[config.mk]
export PLATFORM = ihp-sg13g2
export DESIGN_NAME = ip_tx_arbiter
export DESIGN_NICKNAME = d
export VERILOG_FILES = /design/src/rtl/ip_tx_arbiter.sv
export SDC_FILE = /design/constraint.sdc
export NUM_CORES = 1
export LEC_CHECK = 0
export BUFFER_PORTS_ARGS = -buffer_cell sg13g2_buf_2
export CAP_MARGIN = 20
export CORE_MARGIN = 20
export CORE_UTILIZATION = 37
export CTS_CLUSTER_SIZE = 7
export DETAILED_ROUTE_END_ITERATION = 6
export PLACE_DENSITY = 0.73
export SKIP_LAST_GASP = 1
export SLEW_MARGIN = 10
export SYNTH_ARGS = -nofsm -noshare
export SYNTH_HDL_FRONTEND = slang
export SYNTH_SLANG_ARGS = --single-unit
[constraint.sdc]
create_clock -name i_clk -period 2.1 [get_ports i_clk]
set_input_delay 0.315 -clock i_clk [delete_from_list [all_inputs] [get_ports i_clk]]
set_output_delay 0.315 -clock i_clk [all_outputs]
set_load 0.01 [all_outputs]
[src/rtl/ip_tx_arbiter.sv]
// rtl/ip_tx_arbiter.sv - packet-granular 2:1 AXIS arbiter in front of the IP TX datapath
// Optional per-source packet counters: define IP_TX_ARB_STATS_EN.
module ip_tx_arbiter #(
  parameter int P_PRIO_MODE = 0,
  parameter int P_USER_W    = 56
) (
  input  logic                i_clk,
  input  logic                i_rst,
  input  logic [63:0]         s0_axis_data,
  input  logic [P_USER_W-1:0] s0_axis_user,
  input  logic [7:0]          s0_axis_keep,
  input  logic                s0_axis_last,
  input  logic                s0_axis_valid,
  output logic                s0_axis_ready,
  input  logic [63:0]         s1_axis_data,
  input  logic [P_USER_W-1:0] s1_axis_user,
  input  logic [7:0]          s1_axis_keep,
  input  logic                s1_axis_last,
  input  logic                s1_axis_valid,
  output logic                s1_axis_ready,
  output logic [63:0]         m_axis_ip_data,
  output logic [P_USER_W-1:0] m_axis_ip_user,
  output logic [7:0]          m_axis_ip_keep,
  output logic                m_axis_ip_last,
  output logic                m_axis_ip_valid,
  input  logic                m_axis_ip_ready,
`ifdef IP_TX_ARB_STATS_EN
  output logic [15:0]         o_pkt_cnt0,
  output logic [15:0]         o_pkt_cnt1,
`endif
  output logic [1:0]          o_grant,
  output logic                o_busy
);

  typedef enum logic {S_IDLE, S_XFER} state_t;

  state_t              state;
  logic                rr_ptr;
  logic [P_USER_W-1:0] user_q;
  logic                pick1;
  logic                pkt_done;

  // rr_ptr names the source preferred on a tie; it only matters in round-robin mode.
  always_comb begin
    pick1 = s1_axis_valid & (~s0_axis_valid | ((P_PRIO_MODE == 0) & rr_ptr));
  end

  always_comb begin
    m_axis_ip_data  = '0;
    m_axis_ip_keep  = '0;
    m_axis_ip_last  = 1'b0;
    m_axis_ip_valid = 1'b0;
    s0_axis_ready   = 1'b0;
    s1_axis_ready   = 1'b0;
    m_axis_ip_user  = o_busy ? user_q : '0;
    if (o_grant[0]) begin
      m_axis_ip_data  = s0_axis_data;
      m_axis_ip_keep  = s0_axis_keep;
      m_axis_ip_last  = s0_axis_last;
      m_axis_ip_valid = s0_axis_valid;
      s0_axis_ready   = m_axis_ip_ready;
    end else if (o_grant[1]) begin
      m_axis_ip_data  = s1_axis_data;
      m_axis_ip_keep  = s1_axis_keep;
      m_axis_ip_last  = s1_axis_last;
      m_axis_ip_valid = s1_axis_valid;
      s1_axis_ready   = m_axis_ip_ready;
    end
  end

  assign pkt_done = m_axis_ip_valid & m_axis_ip_ready & m_axis_ip_last;

  always_ff @(posedge i_clk) begin
    if (i_rst) begin
      state   <= S_IDLE;
      o_grant <= 2'b00;
      o_busy  <= 1'b0;
      user_q  <= '0;
      rr_ptr  <= 1'b0;
`ifdef IP_TX_ARB_STATS_EN
      o_pkt_cnt0 <= 16'd0;
      o_pkt_cnt1 <= 16'd0;
`endif
    end else begin
      case (state)
        S_IDLE: begin
          if (s0_axis_valid | s1_axis_valid) begin
            state   <= S_XFER;
            o_busy  <= 1'b1;
            o_grant <= pick1 ? 2'b10 : 2'b01;
            user_q  <= pick1 ? s1_axis_user : s0_axis_user;
          end
        end
        S_XFER: begin
          if (pkt_done) begin
            state   <= S_IDLE;
            o_busy  <= 1'b0;
            o_grant <= 2'b00;
            rr_ptr  <= ~o_grant[1];
`ifdef IP_TX_ARB_STATS_EN
            if (o_grant[1]) o_pkt_cnt1 <= o_pkt_cnt1 + 16'd1;
            else            o_pkt_cnt0 <= o_pkt_cnt0 + 16'd1;
`endif
          end
        end
        default: state <= S_IDLE;
      endcase
    end
  end

endmodule

# [Yosys cells after proc, flatten, opt, wreduce, memory -nomap -nowiden]
# Cells that the tools add are included.
[word_totals] latchBits=0 romBits=0 ram_bits=0 mem_count=0 reg_bits=61
[classes] div=0 bitwise_logic=8 n_eq_ne=2 muxes=23 mul=0 addsub=0 n_lt_le_gt_ge=0 n_shift=0 n_reduce_logical=3
[op_table] cell="2-to-1 mux 64 bit" count=2
[op_table] cell="2-to-1 mux 56 bit" count=2
[op_table] cell="2-to-1 mux 8 bit" count=2
[op_table] cell="2-to-1 mux 1 bit" count=11
[op_table] cell="2-to-1 mux 2 bit" count=3
[op_table] cell="AND reduction 2 bit" count=3
[op_table] cell="one-hot mux 1 bit (2 select lines)" count=2
[op_table] cell="one-hot mux 2 bit (2 select lines)" count=1
[op_table] cell="AND 1 bit" count=3
[op_table] cell="inverter 1 bit" count=3
[op_table] cell="!= test 2 x 1 -> 1 bit, second input constant" count=1
[op_table] cell="!= test 2 bit, second input constant" count=1
[op_table] cell="OR 1 bit" count=2

# [Logic depth before layout (Yosys ltp)]
# Gate-level depths: netlist (run 1).
[logic_depth] depth_word=6 ltp_mapped=7 ltp_nobuf=4

# [Least setup slack after synthesis (run 1)]
# Ideal clock, no wire load.
[synth_timing] path_type="register to output" startpoint="reg o_grant[0]" endpoint="out m_axis_ip_data[11]" t_required_ns=1.785 arrival_ns=0.742 stages_incl_launch_ff=8 path_buffers=4 path_slack_ns=1.043 cell_sequence="dfrbpq_1 buf_8 nor2b_2 buf_2 buf_4 buf_2 a22oi_1 inv_1"
[synth_via] elab_chain_cells=1
[synth_rtl] element="start, declared" line_no="31" source="output logic [1:0] o_grant,"
[synth_rtl] element="start signal, assigned" line_no="90" source="o_grant <= pick1 ? 2'b10 : 2'b01;"
[synth_rtl] element="2-to-1 mux 64 bit" line_no="56" source="if (o_grant[0]) begin"
[synth_rtl] element="end, declared" line_no="21" source="output logic [63:0] m_axis_ip_data,"
# No other way between the ends.

# [Final worst setup path (run 1)]
[layout_timing] startpoint="reg o_grant[0]" endpoint="out m_axis_ip_data[63]"
# Same word-level chain as after synthesis.

==> results.json, run 1 <==
{
  "setup_ws_ns": 0.326,
  "min_path_type": "in2reg",
  "clock_skew_ns": 0.0154,
  "tns_ns": 0,
  "via_count": 5462,
  "nets": 1384,
  "wl_metal4_um": 896,
  "whs_ns": 0.195,
  "ys_seq_area_frac": 0.361,
  "yosys_warnings": 1,
  "hold_buffers": 0,
  "finalWirelength_um": 30500,
  "cts.clk_slew.worst_paths_ns": 0.03,
  "violations": "fanout limit",
  "start_util": 0.386,
  "path_max_fanout": 8,
  "cts_buffers": 17,
  "placementRows": 38,
  "place_inst": 1102,
  "post-cts-setup-buffer-count": 0,
  "hold_depth": 2,
  "timing.slew.headroom": 0.849,
  "synth_most_common_cell": "inv_1",
  "startpoint": "o_grant[0]",
  "fin_crit_ns": 1.77,
  "worstSetupPathType": "reg2out",
  "nWellTaps": 0,
  "drc": 0,
  "hold_path_startpoint": "i_rst",
  "synth_cell_types": 24,
  "dp_slack_ns": 0.542,
  "htree_levels": 4,
  "viasPerCell": 4.87,
  "wl_metal2_um": 14100,
  "hold_viol_final": 0,
  "track_usage": 0.110,
  "io_buffers": 397,
  "clk_latency_ns": 0.29,
  "ys_seq_elements": 61,
  "avgSynthCellArea_um2": 13.2,
  "reg2reg_to": "user_q[52]",
  "status": "finished with violations",
  "crit_path_end_kind": "output pin",
  "synth_area_leaders": "dfrbpq_1, mux2_1, inv_1, a22oi_1, and2_1",
  "yosys-top-cells-count": "inv_1, a22oi_1, dfrbpq_1",
  "p_total_mw": 4.00,
  "leakage_nw": 618,
  "drv_fanout": 1,
  "r2r_cells": 6,
  "die_area_um2": 35900,
  "tightest_slew_ns": 0.379,
  "maxUsedRoutingLayer": "Metal5",
  "yosysTopAreaCellShare": 0.361,
  "maxSlewViolCount": 0,
  "synth.largest_area_cell": "dfrbpq_1",
  "grt-ovfl-total": 0,
  "fillers": 1220,
  "gp_congestion": 0.726,
  "grt_pass1_vias": 5590,
  "arrival_ns": 1.46,
  "final_cell_area_um2": 13000,
  "clock_path_buffers": 2,
  "powerDensity_nw_per_um2": 309,
  "max_freq_mhz": 564,
  "io_pins": 398,
  "grt_first_pass_wirelength_um": 43200,
  "cts_tree": "done",
  "rsz0062_at_grt": "no",
  "drt-initial-drc-count": 223,
  "syn_to_final_growth_pct": 56.6,
  "post_drt_wl_per_cell_um": 27.2,
  "final_cells": 1122,
  "metal3WireLength_um": 15400,
  "numClockSinks": 61,
  "ant_nets": 0,
  "worst_ep_required_time_ns": 1.78,
  "die_h_um": 190,
  "finalCritPeriodShare": 0.845,
  "dpl-instance-area_um2": 12200,
  "netlist_instances": 625,
  "regToRegSetupSlack_ns": 0.76,
  "whs_endpoint": "o_busy",
  "fin_util": 0.604,
  "setup_viol": 0,
  "syn_area_um2": 8270,
  "die_w_um": 190,
  "cap_violations": 0,
  "r2r-start": "rr_ptr",
  "layout-drive-gt1-share": 0.376,
  "grt_max_degree": 17,
  "antenna_found_initial": 0,
  "dp_hpwl_um": 27100,
  "ir_drop_uv": 9710,
  "diodes": 0,
  "ys.flop_type": "dfrbpq_1",
  "core_um2": 21400,
  "cts_resized": 0,
  "dr.pass1.iters": 4,
  "clock-root-buffer": "buf_8",
  "worst_setup_path_start_kind": "flop"
}
[flip-flops by register name, summed over array words and instances (netlist names)]
signal / count
o_busy: 1
o_grant: 2
rr_ptr: 1
state: 1
user_q: 56
[worst max path at each step]
stage,endpoint,cells after the start
after global routing,m_axis_ip_data[63],7
after detailed placement,user_q[7],8
final,m_axis_ip_data[63],7
after floorplan,m_axis_ip_data[11],7
after global placement,user_q[8],8
after CTS,m_axis_ip_data[63],7
[layer usage]
metal / GRT usage / up-vias
Metal1: - / 2969
Metal2: 0.248 / 2385
Metal3: 0.193 / 102
Metal4: 0.00124 / 6
Metal5: 0.00165 / -
[report_power, final]
| group | switching (mW) | internal [mW] |
|---|---|---|
| combinational | 0.352 | 0.359 |
| sequential | 0.0354 | 1.69 |
| clock | 0.420 | 1.14 |
[worst max-delay path, cell delays in order (launching register included)]
cell      delay, ns
dfrbpq_1       0.20
buf_1          0.17
buf_1          0.17
buf_1          0.17
buf_1          0.18
a22oi_1        0.11
inv_1          0.06
buf_2          0.09
[layout make-up]
type / count / area [um^2] / share of cell area
repair buffers: 468 / 4140 / 0.320
inverters: 188 / 1030 / 0.0793
clock inverters: 3 / 16.3 / 0.00126
clock buffers: 17 / 749 / 0.0579
tie cells: 61 / 443 / 0.0342
multi-input cells: 324 / 3590 / 0.277
flip-flops and latches: 61 / 2990 / 0.231
[cell families after synthesis]
group,Yosys count,share of synthesized area
buffers and inverters,239,0.204
AO/OA/AOI/OAI,190,0.224
AND/OR/NAND/NOR,77,0.0845
flip-flops,61,0.361
multiplexers,57,0.125
other,1,0.000877
[placed cells by master (no fill, tap or decap)]
cell type and instances:
nor2b_1 1, buf_1 67, nand2_2 1, nand2b_1 1, nor2_1 4, o21ai_1 59, inv_1 189, buf_8 2
inv_2 2, mux2_1 57, nor3_1 2, tiehi 61, nor2b_2 1, and2_1 59, a22oi_1 74, a21oi_1 57
buf_2 400, or2_1 1, nand4_1 2, nand2_1 1, dfrbpq_1 61, nand3_1 4, buf_16 16
No activity file was read; power rests on OpenSTA's default activity.
==> run 2, diff against run 1 <==
==> constraint.sdc (replaced) <==
create_clock -name i_clk -period 1.7 [get_ports i_clk]
set_input_delay 0.255 -clock i_clk [delete_from_list [all_inputs] [get_ports i_clk]]
set_output_delay 0.255 -clock i_clk [all_outputs]
set_load 0.01 [all_outputs]
==> results.json, run 2 (synthesis results as in run 1) <==
{
  "start_util": 0.386,
  "dp_hpwl_um": 27200,
  "post-cts-setup-buffer-count": 0,
  "leakage_nw": 619,
  "r2r-start": "rr_ptr",
  "timing.slew.headroom": 0.909,
  "regMostFlops": "user_q",
  "clock_skew_ns": 0.00715,
  "startpoint": "o_grant[1]",
  "viasPerCell": 4.82,
  "violations": "fanout limit",
  "cp_cell_sequence": "nor2b_2, buf_1, buf_1, a22oi_1, inv_1, buf_2",
  "tns_ns": 0,
  "cts.clk_slew.worst_paths_ns": 0.03,
  "clk_latency_ns": 0.29,
  "io_buffers": 397,
  "diodes": 0,
  "worstSetupPathType": "reg2out",
  "r2r_cells": 5,
  "die_w_um": 190,
  "crit_path_end_kind": "output pin",
  "grt_pass1_vias": 5517,
  "maxSlewViolCount": 0,
  "layout_commonest_cell": "buf_2",
  "nWellTaps": 0,
  "cts_resized": 0,
  "drv_fanout": 1,
  "powerDensity_nw_per_um2": 378,
  "finalCritPeriodShare": 0.920,
  "layout-drive-gt1-share": 0.371,
  "fin_crit_ns": 1.56,
  "via_count": 5490,
  "metal3WireLength_um": 14900,
  "gp_congestion": 0.737,
  "antenna_found_initial": 0,
  "min_path_type": "in2reg",
  "nets": 1402,
  "rsz0062_at_grt": "no",
  "worst_ep_required_time_ns": 1.44,
  "largest_reg_flops": 56,
  "ant_nets": 0,
  "dr.pass1.iters": 4,
  "regToRegSetupSlack_ns": 0.53,
  "numClockSinks": 61,
  "post_drt_wl_per_cell_um": 26.6,
  "cpPeakStageDelay_ns": 0.21,
  "clock_path_buffers": 2,
  "ir_drop_uv": 12400,
  "die_area_um2": 35900,
  "wl_metal2_um": 14100,
  "tightest_slew_ns": 0.228,
  "arrival_ns": 1.31,
  "htree_levels": 4,
  "mostFrequentLayoutCells": "buf_2, inv_1, buf_1",
  "placementRows": 38,
  "reg2reg_to": "user_q[1]",
  "hold_viol_final": 0,
  "io_pins": 398,
  "cap_violations": 0,
  "wl_metal4_um": 1170,
  "die_h_um": 190,
  "finalWirelength_um": 30300,
  "fin_util": 0.611,
  "clock-root-buffer": "buf_8",
  "crit_path_frequent_cell": "buf_1",
  "grt_max_degree": 17,
  "hold_buffers": 0,
  "grt_first_pass_wirelength_um": 42500,
  "cp-endpoint": "m_axis_ip_keep[5]",
  "max_freq_mhz": 639,
  "syn_to_final_growth_pct": 58.4,
  "slowest_stage": "nor2b_2",
  "core_um2": 21400,
  "track_usage": 0.108,
  "cts_tree": "done",
  "setup_viol": 0,
  "cts_buffers": 17,
  "drt-initial-drc-count": 266,
  "grt-ovfl-total": 0,
  "worst_setup_path_start_kind": "flop",
  "maxUsedRoutingLayer": "Metal5",
  "reg.largest.list": "user_q: 56 flops, o_grant: 2 flops",
  "drc": 0,
  "path_max_fanout": 8,
  "status": "finished with violations"
}
-- run 2: changes by cell type in the layout (fill, tap and decap cells not counted), sizes merged --
cell and delta:
buf +18
-- run 2: how the worst min path moves through the flow --
stage          cells past startpoint         end  slack, ns       start
2_1_floorplan                      2  user_q[26]       0.31  user_q[26]
3_3_place_gp                       2  user_q[53]       0.32  user_q[53]
3_5_place_dp                       2  user_q[41]       0.32  user_q[41]
4_1_cts                            2      o_busy       0.11       i_rst
5_1_grt                            2      o_busy       0.11       i_rst
6_report                           2      o_busy       0.13       i_rst
-- run 2: final cells by class --
type	instances	area, um^2
tie cells	61	443
inverters	188	1030
clock buffers	17	749
fillers	1187	8340
multi-input cells	324	3590
clock inverters	3	16.3
flip-flops and latches	61	2990
repair buffers	486	4290
-- run 2: metal layers --
metal   vias up  global-route usage
Metal3      140               0.187
Metal4        8             0.00372
Metal2     2335               0.246
Metal1     3007                   -
Metal5        -             0.00145
-- run 2: worst max-delay path, delay by kind of cell, from the launching register on --
family,cells,cell delay [ns]
buf+inv,4,0.51
flops,1,0.20
compound gates,1,0.11
simple gates,1,0.21
-- run 2: power breakdown --
group	internal [mW]	switching, mW
sequential	2.09	0.0436
clock	1.41	0.524
combinational	0.455	0.435
-- run 2: stage by stage --
stage | power, mW | hold WS [ns] | setup WS [ns] | instances | area, um^2
final | 4.95 | 0.135 | 0.135 | 1140 | 13100
after global routing | 5.14 | 0.108 | 0.00108 | 1140 | 13100
after CTS | 4.99 | 0.113 | 0.0903 | 1140 | 13100
after detailed placement | 3.03 | 0.321 | 0.327 | 1120 | 12300
after global placement | 3.02 | 0.315 | 0.373 | 1120 | 12300
after floorplan | 2.59 | 0.305 | 0.703 | 685 | 8710
==> run 3, diff against run 2 <==
--- a/config.mk
+++ b/config.mk
@@ -7,11 +7,13 @@
 export LEC_CHECK = 0
 export BUFFER_PORTS_ARGS = -buffer_cell sg13g2_buf_2
 export CAP_MARGIN = 20
+export CELL_PAD_IN_SITES_DETAIL_PLACEMENT = 1
+export CELL_PAD_IN_SITES_GLOBAL_PLACEMENT = 1
 export CORE_MARGIN = 20
-export CORE_UTILIZATION = 37
+export CORE_UTILIZATION = 30
 export CTS_CLUSTER_SIZE = 7
 export DETAILED_ROUTE_END_ITERATION = 6
-export PLACE_DENSITY = 0.73
+export PLACE_DENSITY_LB_ADDON = 0.1
 export SKIP_LAST_GASP = 1
 export SLEW_MARGIN = 10
 export SYNTH_ARGS = -nofsm -noshare
==> results.json, run 3 (synthesis results as in run 1) <==
{
  "hold_buffers": 0,
  "cts.clk_slew.worst_paths_ns": 0.03,
  "placementRows": 43,
  "dr.pass1.iters": 4,
  "grt-ovfl-total": 0,
  "layout_commonest_cell": "buf_2",
  "cts_buffers": 17,
  "die_area_um2": 42500,
  "finalWirelength_um": 32900,
  "violations": "fanout limit",
  "worst_ep_required_time_ns": 1.44,
  "clock-root-buffer": "buf_8",
  "die_h_um": 206,
  "htree_levels": 4,
  "crit_path_frequent_cell": "buf_2",
  "ir_drop_uv": 8790,
  "setup_viol": 0,
  "finalCritPeriodShare": 0.895,
  "io_pins": 398,
  "tns_ns": 0,
  "syn_to_final_growth_pct": 58.0,
  "numClockSinks": 61,
  "dp_slack_ns": 0.372,
  "drt-initial-drc-count": 217,
  "worstSetupPathType": "reg2out",
  "clock_path_buffers": 2,
  "wl_metal2_um": 14900,
  "antenna_found_initial": 0,
  "cap_violations": 0,
  "nWellTaps": 0,
  "crit_family": "buffers and inverters",
  "fin_crit_ns": 1.52,
  "dp_hpwl_um": 29100,
  "grt_first_pass_wirelength_um": 46700,
  "cp_cell_sequence": "buf_2, buf_2, buf_1, a22oi_1, inv_1, buf_2",
  "regMostFlops": "user_q",
  "tightest_slew_ns": 0.209,
  "worst_setup_path_start_kind": "flop",
  "setup_ws_ns": 0.178,
  "grt_max_degree": 17,
  "crit_path_end_kind": "output pin",
  "nets": 1391,
  "grt_pass1_vias": 6019,
  "track_usage": 0.100,
  "path_max_fanout": 8,
  "gp_congestion": 0.646,
  "diodes": 0,
  "layout-drive-gt1-share": 0.387,
  "wl_metal4_um": 404,
  "via_count": 5488,
  "max_freq_mhz": 657,
  "clk_latency_ns": 0.30,
  "crit_buf_inv": 5,
  "powerDensity_nw_per_um2": 381,
  "ant_nets": 0,
  "maxUsedRoutingLayer": "Metal4",
  "status": "finished with violations",
  "mostFrequentLayoutCells": "buf_2, inv_1, a22oi_1",
  "clock_skew_ns": 0.00828,
  "io_buffers": 397,
  "cts_tree": "done",
  "rsz0062_at_grt": "no",
  "post_drt_wl_per_cell_um": 29.2,
  "metal3WireLength_um": 17600,
  "whs_ns": 0.135,
  "reg.largest.list": "user_q: 56 flops, o_grant: 2 flops",
  "maxSlewViolCount": 0,
  "start_util": 0.307,
  "min_path_type": "in2reg",
  "largest_reg_flops": 56,
  "hold_viol_final": 0,
  "die_w_um": 206,
  "drv_fanout": 1,
  "cpPeakStageDelay_ns": 0.25,
  "core_um2": 26900,
  "leakage_nw": 835,
  "arrival_ns": 1.27,
  "drc": 0,
  "viasPerCell": 4.86,
  "timing.slew.headroom": 0.917,
  "slowest_stage": "dfrbpq_1"
}
run 3: area by class of cell:
class,count,area (um^2)
fill,2084,13800
timing repair buffer,475,4260
multi-input combinational,324,3590
sequential,61,2990
inverter,188,1030
clock buffer,17,749
tie,61,443
clock inverter,3,16.3
run 3: routing by layer:
layer   global-route usage  vias up
Metal5                   0        -
Metal4                   0        0
Metal3               0.185       50
Metal2               0.220     2456
Metal1                   -     2982
run 3: through the flow:
step	cell area (um^2)	instances	util	power, mW
floorplan	8710	685	-	2.59
detailed placement	12300	1107	0.456	3.05
finish	13100	1129	0.486	4.98
global route	13100	1129	0.486	5.19
CTS	13100	1127	0.485	5.02
global placement	12300	1107	0.456	3.04
run 3: power by group:
| part | internal, mW | switching (mW) |
|---|---|---|
| Clock | 1.41 | 0.533 |
| Combinational | 0.456 | 0.442 |
| Sequential | 2.09 | 0.0450 |
run 3: worst paths after layout:
| path | slack, ns | depth (start not counted) | start | end |
|---|---|---|---|---|
| worst min register to register | 0.33 | 2 | user_q[20] | user_q[20] |
| worst max register to register | 0.49 | 6 | o_grant[1] | rr_ptr |
| worst min-delay path | 0.14 | 2 | i_rst | state |
| worst max-delay path | 0.18 | 6 | o_grant[0] | m_axis_ip_data[32] |
run 3: timing repair:
item                                    in CTS  in global routing
setup buffers                                0                  2
endpoints found under the setup margin       0                  4
resized for setup                            0                  1
